## src/rtl/imm_gen_pipe_if.sv

```systemverilog
// Handshake bundle for imm_gen_pipe: upstream instruction channel plus downstream immediate channel.
// illegal_o exists only when IMM_GEN_ILLEGAL_CHK_EN is defined.
interface imm_gen_pipe_if #(
   parameter int XLEN = 32
);
   logic            valid_i;
   logic            ready_o;
   logic [31:0]     instr_i;
   logic            valid_o;
   logic            ready_i;
   logic [31:0]     instr_o;
   logic [XLEN-1:0] imm_o;
   logic [2:0]      fmt_o;
`ifdef IMM_GEN_ILLEGAL_CHK_EN
   logic            illegal_o;
`endif

   modport slave (
      input  valid_i, instr_i, ready_i,
      output ready_o, valid_o, instr_o, imm_o, fmt_o
`ifdef IMM_GEN_ILLEGAL_CHK_EN
      , output illegal_o
`endif
   );

   modport master (
      output valid_i, instr_i, ready_i,
      input  ready_o, valid_o, instr_o, imm_o, fmt_o
`ifdef IMM_GEN_ILLEGAL_CHK_EN
      , input  illegal_o
`endif
   );
endinterface

```

## src/rtl/imm_gen_pipe.sv

```systemverilog
// Elastic pipelined RV32I/RV64I immediate generator with STAGES valid/ready register stages.
// Optional unknown-opcode flag (illegal_o) enabled by defining IMM_GEN_ILLEGAL_CHK_EN.
module imm_gen_pipe #(
   parameter int XLEN   = 32,
   parameter int STAGES = 1
) (
   input  logic         clk_i,
   input  logic         rst_n_i,
   input  logic         flush_i,
   imm_gen_pipe_if.slave bus
);

   localparam logic [6:0] OP_LOAD   = 7'b0000011;
   localparam logic [6:0] OP_IMM    = 7'b0010011;
   localparam logic [6:0] OP_JALR   = 7'b1100111;
   localparam logic [6:0] OP_FENCE  = 7'b0001111;
   localparam logic [6:0] OP_SYSTEM = 7'b1110011;
   localparam logic [6:0] OP_IMM32  = 7'b0011011;
   localparam logic [6:0] OP_STORE  = 7'b0100011;
   localparam logic [6:0] OP_BRANCH = 7'b1100011;
   localparam logic [6:0] OP_LUI    = 7'b0110111;
   localparam logic [6:0] OP_AUIPC  = 7'b0010111;
   localparam logic [6:0] OP_JAL    = 7'b1101111;

   localparam logic [2:0] FMT_NONE = 3'd0;
   localparam logic [2:0] FMT_J    = 3'd1;
   localparam logic [2:0] FMT_U    = 3'd2;
   localparam logic [2:0] FMT_S    = 3'd3;
   localparam logic [2:0] FMT_B    = 3'd4;
   localparam logic [2:0] FMT_I    = 3'd5;

   logic [31:0]     instr_w;
   logic [6:0]      opcode;
   logic [2:0]      fmt_dec;
   logic [31:0]     imm32_dec;
   logic [XLEN-1:0] imm_dec;

   assign instr_w = bus.instr_i;
   assign opcode  = instr_w[6:0];

   always_comb begin
      fmt_dec   = FMT_NONE;
      imm32_dec = '0;
      case (opcode)
         OP_LOAD, OP_IMM, OP_JALR, OP_FENCE, OP_SYSTEM: begin
            fmt_dec   = FMT_I;
            imm32_dec = {{20{instr_w[31]}}, instr_w[31:20]};
         end
         OP_IMM32: begin
            if (XLEN == 64) begin
               fmt_dec   = FMT_I;
               imm32_dec = {{20{instr_w[31]}}, instr_w[31:20]};
            end
         end
         OP_STORE: begin
            fmt_dec   = FMT_S;
            imm32_dec = {{20{instr_w[31]}}, instr_w[31:25], instr_w[11:7]};
         end
         OP_BRANCH: begin
            fmt_dec   = FMT_B;
            imm32_dec = {{19{instr_w[31]}}, instr_w[31], instr_w[7],
                         instr_w[30:25], instr_w[11:8], 1'b0};
         end
         OP_LUI, OP_AUIPC: begin
            fmt_dec   = FMT_U;
            imm32_dec = {instr_w[31:12], 12'b0};
         end
         OP_JAL: begin
            fmt_dec   = FMT_J;
            imm32_dec = {{11{instr_w[31]}}, instr_w[31], instr_w[19:12],
                         instr_w[20], instr_w[30:21], 1'b0};
         end
         default: begin
            fmt_dec   = FMT_NONE;
            imm32_dec = '0;
         end
      endcase
   end

   // Every 32-bit immediate is already sign-extended, so widening to XLEN is a signed cast.
   assign imm_dec = XLEN'($signed(imm32_dec));

`ifdef IMM_GEN_ILLEGAL_CHK_EN
   logic rtype_dec;
   logic illegal_dec;
   assign rtype_dec   = (opcode == 7'b0110011) || ((XLEN == 64) && (opcode == 7'b0111011));
   assign illegal_dec = (fmt_dec == FMT_NONE) && !rtype_dec;
`endif

   logic [STAGES-1:0] valid_q, valid_d;
   logic [31:0]       instr_q [STAGES];
   logic [31:0]       instr_d [STAGES];
   logic [XLEN-1:0]   imm_q   [STAGES];
   logic [XLEN-1:0]   imm_d   [STAGES];
   logic [2:0]        fmt_q   [STAGES];
   logic [2:0]        fmt_d   [STAGES];
`ifdef IMM_GEN_ILLEGAL_CHK_EN
   logic [STAGES-1:0] illegal_q, illegal_d;
`endif
   logic [STAGES:0]   adv;

   // A stage advances when empty or when the stage after it advances; the tail follows ready_i.
   always_comb begin
      adv[STAGES] = bus.ready_i;
      for (int k = STAGES - 1; k >= 0; k--) begin
         adv[k] = !valid_q[k] || adv[k+1];
      end
   end

   always_comb begin
      valid_d = valid_q;
      instr_d = instr_q;
      imm_d   = imm_q;
      fmt_d   = fmt_q;
`ifdef IMM_GEN_ILLEGAL_CHK_EN
      illegal_d = illegal_q;
`endif
      if (flush_i) begin
         valid_d = '0;
      end else begin
         if (adv[0]) begin
            valid_d[0] = bus.valid_i;
            if (bus.valid_i) begin
               instr_d[0] = instr_w;
               imm_d[0]   = imm_dec;
               fmt_d[0]   = fmt_dec;
`ifdef IMM_GEN_ILLEGAL_CHK_EN
               illegal_d[0] = illegal_dec;
`endif
            end
         end
         for (int k = 1; k < STAGES; k++) begin
            if (adv[k]) begin
               valid_d[k] = valid_q[k-1];
               if (valid_q[k-1]) begin
                  instr_d[k] = instr_q[k-1];
                  imm_d[k]   = imm_q[k-1];
                  fmt_d[k]   = fmt_q[k-1];
`ifdef IMM_GEN_ILLEGAL_CHK_EN
                  illegal_d[k] = illegal_q[k-1];
`endif
               end
            end
         end
      end
   end

   always_ff @(posedge clk_i or negedge rst_n_i) begin
      if (!rst_n_i) begin
         valid_q <= '0;
         for (int k = 0; k < STAGES; k++) begin
            instr_q[k] <= '0;
            imm_q[k]   <= '0;
            fmt_q[k]   <= '0;
         end
`ifdef IMM_GEN_ILLEGAL_CHK_EN
         illegal_q <= '0;
`endif
      end else begin
         valid_q <= valid_d;
         instr_q <= instr_d;
         imm_q   <= imm_d;
         fmt_q   <= fmt_d;
`ifdef IMM_GEN_ILLEGAL_CHK_EN
         illegal_q <= illegal_d;
`endif
      end
   end

   assign bus.ready_o = adv[0];
   assign bus.valid_o = valid_q[STAGES-1];
   assign bus.instr_o = instr_q[STAGES-1];
   assign bus.imm_o   = imm_q[STAGES-1];
   assign bus.fmt_o   = fmt_q[STAGES-1];
`ifdef IMM_GEN_ILLEGAL_CHK_EN
   assign bus.illegal_o = illegal_q[STAGES-1];
`endif

endmodule

```

## src/flat_wrapper.sv

```systemverilog
// flat-port wrapper written by rule: the top's interface ports become plain ports
module imm_gen_pipe_flat 
#(
   parameter int XLEN   = 32,
   parameter int STAGES = 1
)
  (clk_i, rst_n_i, flush_i, bus_valid_i, bus_instr_i, bus_ready_i, bus_ready_o, bus_valid_o, bus_instr_o, bus_imm_o, bus_fmt_o);
  imm_gen_pipe_if #(.XLEN(XLEN)) bus_i ();
  input  logic clk_i;
  input  logic rst_n_i;
  input  logic flush_i;
  input wire logic [$bits(bus_i.valid_i)-1:0] bus_valid_i;
  input wire logic [$bits(bus_i.instr_i)-1:0] bus_instr_i;
  input wire logic [$bits(bus_i.ready_i)-1:0] bus_ready_i;
  output wire logic [$bits(bus_i.ready_o)-1:0] bus_ready_o;
  output wire logic [$bits(bus_i.valid_o)-1:0] bus_valid_o;
  output wire logic [$bits(bus_i.instr_o)-1:0] bus_instr_o;
  output wire logic [$bits(bus_i.imm_o)-1:0] bus_imm_o;
  output wire logic [$bits(bus_i.fmt_o)-1:0] bus_fmt_o;
  assign bus_i.valid_i = bus_valid_i;
  assign bus_i.instr_i = bus_instr_i;
  assign bus_i.ready_i = bus_ready_i;
  assign bus_ready_o = bus_i.ready_o;
  assign bus_valid_o = bus_i.valid_o;
  assign bus_instr_o = bus_i.instr_o;
  assign bus_imm_o = bus_i.imm_o;
  assign bus_fmt_o = bus_i.fmt_o;
  imm_gen_pipe #(.XLEN(XLEN), .STAGES(STAGES)) u_core (.clk_i(clk_i), .rst_n_i(rst_n_i), .flush_i(flush_i), .bus(bus_i));
endmodule
```

## config.mk

```make
export PLATFORM = ihp-sg13g2
export DESIGN_NAME = imm_gen_pipe_flat
export DESIGN_NICKNAME = d
export VERILOG_FILES = /design/src/rtl/imm_gen_pipe_if.sv /design/src/rtl/imm_gen_pipe.sv /design/src/flat_wrapper.sv
export SDC_FILE = /design/constraint.sdc
export NUM_CORES = 1
export LEC_CHECK = 0
export BUFFER_PORTS_ARGS = -buffer_cell sg13g2_buf_2
export CAP_MARGIN = 20
export CORE_ASPECT_RATIO = 1.4
export CORE_MARGIN = 20
export CORE_UTILIZATION = 52
export CTS_CLUSTER_DIAMETER = 30
export DETAILED_ROUTE_END_ITERATION = 16
export PLACE_DENSITY = 0.78
export SYNTH_ARGS = -nofsm -noshare
export SYNTH_HDL_FRONTEND = slang
export SYNTH_SLANG_ARGS = --single-unit
```

## constraint.sdc

```tcl
create_clock -name clk_i -period 1.1 [get_ports clk_i]
set_input_delay 0.055 -clock clk_i [delete_from_list [all_inputs] [get_ports clk_i]]
set_output_delay 0.055 -clock clk_i [all_outputs]
set_load 0.01 [all_outputs]
```

---- Yosys cells after proc, flatten, opt, wreduce, memory -nomap -nowiden ----
Cells that the tools add are included.
word-level totals
  flip-flop bits (word level) ............. 68
  output and inout port bits .............. 69
operators by class
  equality and inequality tests ........... 10
  muxes and demuxes ....................... 4
  bitwise operators ....................... 1
  reductions and logical operators ........ 6
operators by type and width
  operator            count
  $pmux 32 s5         1
  $eq 7x7->1 const B  4
  $pmux 3 s5          1
  $eq 7x5->1 const B  2
  $eq 7x6->1 const B  2
  $eq 7x2->1 const B  1
  $eq 7x4->1 const B  1
  $reduce_or 5->1     1
  $reduce_and 3->1    1
  $mux 1              2
  $reduce_bool 2->1   1
  $reduce_or 2->1     1
  $logic_not 1->1     1
  $logic_or 1x1->1    1
  $not 1->1           1

---- Longest topological paths before layout ----
  depth in word-level cells ............... 4
  gate-level depth with buffers ........... 7

---- Least setup slack after synthesis ----
Ideal clock, no wire load.
  path type ............................... register to register
  start ................................... register u_core.valid_q (netlist: u_core.bus.valid_o)
  end ..................................... register u_core.instr_q, in the netlist u_core.bus.instr_o[9]
  setup time .............................. 0.122 ns
  data arrival time ....................... 0.880 ns
  path slack .............................. 0.098 ns
  stages on the path, launching flop included .. 7
  clock period less this slack ............ 1.002 ns
  cell sequence ........................... dfrbpq_1 -> nand2b_1 -> nand2_1 -> buf_4 -> buf_2 -> buf_4 -> mux2_1
on the way
  cells in the longest elaborated chain, start to end .. 3
ends and longest elaborated chain
  element                     RTL line             RTL
  start, declared             imm_gen_pipe.sv:90   logic [STAGES-1:0] valid_q, valid_d;
  start signal, assigned      imm_gen_pipe.sv:160  valid_q <= valid_d;
  $logic_not 1->1             imm_gen_pipe.sv:106  adv[k] = !valid_q[k] || adv[k+1];
  $logic_or 1x1->1            imm_gen_pipe.sv:106
  named net bus_ready_o       flat_wrapper.sv:15   output wire logic [$bits(bus_i.ready_o)-1:0] bus_ready_o;
  $reduce_and 3->1 (no line)  --
  end signal, assigned        imm_gen_pipe.sv:161  instr_q <= instr_d;
  end, declared               imm_gen_pipe.sv:91   logic [31:0] instr_q [STAGES];
The timed path passes the listed nets, and every way through them passes these cells.
A chain may end at the register's enable or synchronous reset.

---- Worst setup path after layout ----
  start ................................... input port bus_instr_i[3]
  end ..................................... register u_core.imm_q, in the netlist u_core.bus.imm_o[21]
on the way
  cells in the longest elaborated chain, start to end .. 3
  elaborated cells on any way between the ends .. 13
ends and longest elaborated chain
  element                                             RTL line             RTL
  start, declared                                     flat_wrapper.sv:13   input wire logic [$bits(bus_i.instr_i)-1:0] bus_instr_i;
  $eq 7x2->1 (tied with other cells)                  imm_gen_pipe.sv:44   case (opcode)
  $reduce_or 5->1 or $reduce_or 2->1 (tied branches)  imm_gen_pipe.sv:44
  $pmux 32 s5 (*)                                     imm_gen_pipe.sv:44
  end signal, assigned                                imm_gen_pipe.sv:162  imm_q <= imm_d;
  end, declared                                       imm_gen_pipe.sv:93   logic [XLEN-1:0] imm_q [STAGES];
Mark *: on every way between the ends. The rest lies on a longest branch, timed or not.

==> metrics.yaml <==
status: "complete, but fails checks"
violations: "max-fanout violations"
post_route_cells_drive_above_1_share_pct: 31.6
nNetsFinal: 518
dp_hpwl_um: 10200
cp.arrival_ns: 1.27
hold_path_class: "in2reg"
worst_pin_slew_ns: 0.272
power.density_nw_per_um2: 804
grt_use_total_pct: 9.39
n_tap_cell: 0
syn-cell-area_um2: 5630
ys_top_cells_by_count: "dfrbpq_1 (68), nand3_1 (26), and2_1 (24), mux2_1 (23), a21o_1 (21)"
max-vdd-ir-drop_uv: 8240
drv_slew: 0
setup_violations: 0
drt-pass1-iter-count: 4
gp_congestion: 0.522
cts.sinks: 68
crit_type: "in2reg"
pre_cts_ws_ns: -0.142
io_pins: 106
vias: 2834
yosysMostFrequentCell: "dfrbpq_1"
worst-r2r-setup-slack_ns: 0.07
synth_fp_nets: 318
startpoint_type: "input pin"
ff2ff_path_depth: 9
worst_setup_path_end_kind: "register"
drc_errors: 0
synth_area_leaders: "dfrbpq_1 (59%), mux2_1 (7.4%), a21o_1 (4.7%), nand3_1 (4.2%), and2_1 (3.9%)"
final-instance-count-excl-fill: 491
rsz0062_at_grt: "true"
dr_wl_metal4_um: 705
antenna_found_initial: 0
maxCapViolations: 0
cts_htree_levels: 4
fin_crit_sh_pct: 97.6
wl_metal3_um: 5370
reg2reg_from: "u_core.bus.valid_o"
die_w_um: 128
ys_seq_area_share_pct: 59.2
overflow: 0
synth_ff_type: "dfrbpq_1"
crit_path_end: "u_core.bus.imm_o[21]"
numCtsBuffers: 17
clk_pin_slew_ns: 0.03
slew_headroom_pct: 89.2
clock_latency_ns: 0.33
hold_viol_final: 0
wl_per_cell_um: 28.2
grt_max_degree: 17
timing.rr.end: "u_core.bus.imm_o[13]"
dp.cells: 426
syn_to_final_growth_pct: 41.7
wl_metal2_um: 7740
initial_core_util_pct: 55.0
via_per_inst: 5.77
clock-root-buffer: "buf_4"
required_ns: 1.30
worst_slack_ns: 0.0268
die_area_um2: 20900
fp-row-count: 31
core-area_um2: 10200
ant_nets: 0
ys_ff_latch: 68
yosysTopAreaCell: "dfrbpq_1"
post_synth_inst_count: 281
path_max_fanout: 7
grt_first_pass_wirelength_um: 21100
fmax_mhz: 932
syn_avg_cell_area_um2: 20.0
wl_um: 13800
synth_top_area_share_pct: 59.2
period_minus_slack_ns: 1.07
grt_pass1_vias: 3010
cts_tree: "built"
ys_types: 29
startpoint: "bus_instr_i[3]"
drt_iter0_drc: 207
die_height_um: 163
ys_warn_count: 1
p_leak_uw: 0.218
num_antenna_cells: 0
clock_skew_ns: 0.00339
drv_fanout: 1
clockBufferDepth: 2
io_buffers: 105
## metal layers
layer	global-route usage, %	vias to the layer above	share of wire, %
Metal2	26.0	1293	56
Metal5	0	-	0.11
Metal3	12.7	90	39
Metal4	0.494	2	5.1
Metal1	-	1449	-
## per-stage QoR
| step | TNS (ns) | hold slack [ns] | area, um2 | util [%] | power (uW) |
|---|---|---|---|---|---|
| CTS | 0 | 0.00679 | 7920 | 77.4 | 6430 |
| floorplan | 0 | 0.108 | 5630 | - | 4120 |
| detailed placement | -3.46 | 0.181 | 6900 | 67.4 | 4540 |
| global placement | 0 | 0.176 | 6890 | 67.4 | 4520 |
| finish | 0 | 0.0918 | 7970 | 77.9 | 6410 |
| global route | -0.144 | 0.0660 | 7970 | 77.9 | 6650 |
## cells by family after synthesis
group	count (synthesis)	synth area share [%]
and+or+nand+nor	101	16.0
buffers and inverters	28	5.09
muxes	24	7.77
DFF	68	59.2
AOI/OAI and AO/OA	59	11.7
xor gates and xnor gates	1	0.258
## layout make-up
cell class / count / area [um2]
Clock inverter: 12 / 65.3
Fill cell: 398 / 2260
Clock buffer: 17 / 392
Inverter: 10 / 54.4
Multi-Input combinational cell: 185 / 2020
Sequential cell: 68 / 3330
Timing Repair Buffer: 199 / 2110
## how the worst min path moves through the flow
stage	start	end	slack, ns	depth (start not counted)
4_1_cts	bus_instr_i[3]	u_core.bus.fmt_o[1]	0.007	4
2_1_floorplan	flush_i	u_core.bus.valid_o	0.11	1
3_5_place_dp	flush_i	u_core.bus.valid_o	0.18	2
3_3_place_gp	flush_i	u_core.bus.valid_o	0.18	2
5_1_grt	bus_instr_i[4]	u_core.bus.instr_o[4]	0.07	3
6_report	bus_instr_i[4]	u_core.bus.instr_o[4]	0.09	3
## sequential cells by signal (all words and copies together), names as in the netlist
signal and count:
u_core.bus.fmt_o 3, u_core.bus.imm_o 32, u_core.bus.instr_o 32, u_core.bus.valid_o 1
## report_power, final
group,switching [uW],internal (uW)
clock,681,1130
sequential,96.0,3670
combinational,377,457
total,1150,5260
## critical path, stage by stage
cell,delay (ns)
dlygate4sd3_1,0.36
buf_2,0.11
a21o_1,0.14
a21o_1,0.13
o21ai_1,0.24
buf_8,0.16
nand3_1,0.08
## timing repair
| item | CTS | global route |
|---|---|---|
| gates cloned | 0 | 0 |
| setup endpoints to repair | 57 | 45 |
| resized for setup | 4 | 8 |
| endpoints found under the hold margin | 51 | 1 |
| setup buffers | 1 | 1 |
| pin swaps | 0 | 2 |
| hold buffers | 33 | 1 |
## cells in the final DEF, fill, tap and decap left out, types with 2 or more instances in the layout
cell | netlist | routed
buf_2 | 9 | 119
dfrbpq_1 | 68 | 68
buf_1 | 1 | 37
dlygate4sd3_1 | 0 | 34
nand3_1 | 26 | 26
buf_8 | 3 | 24
mux2_1 | 23 | 23
and2_1 | 24 | 23
inv_1 | 10 | 22
a21o_1 | 21 | 21
nand2_1 | 20 | 18
a22oi_1 | 14 | 14
a21oi_1 | 13 | 13
nand2b_1 | 11 | 11
o21ai_1 | 7 | 7
nor2_1 | 6 | 6
nor4_1 | 3 | 3
nor2b_1 | 4 | 3
a221oi_1 | 3 | 3
nor2b_2 | 1 | 2
nand2_2 | 0 | 2
buf_4 | 5 | 2
(Power assumes the default switching activity.)
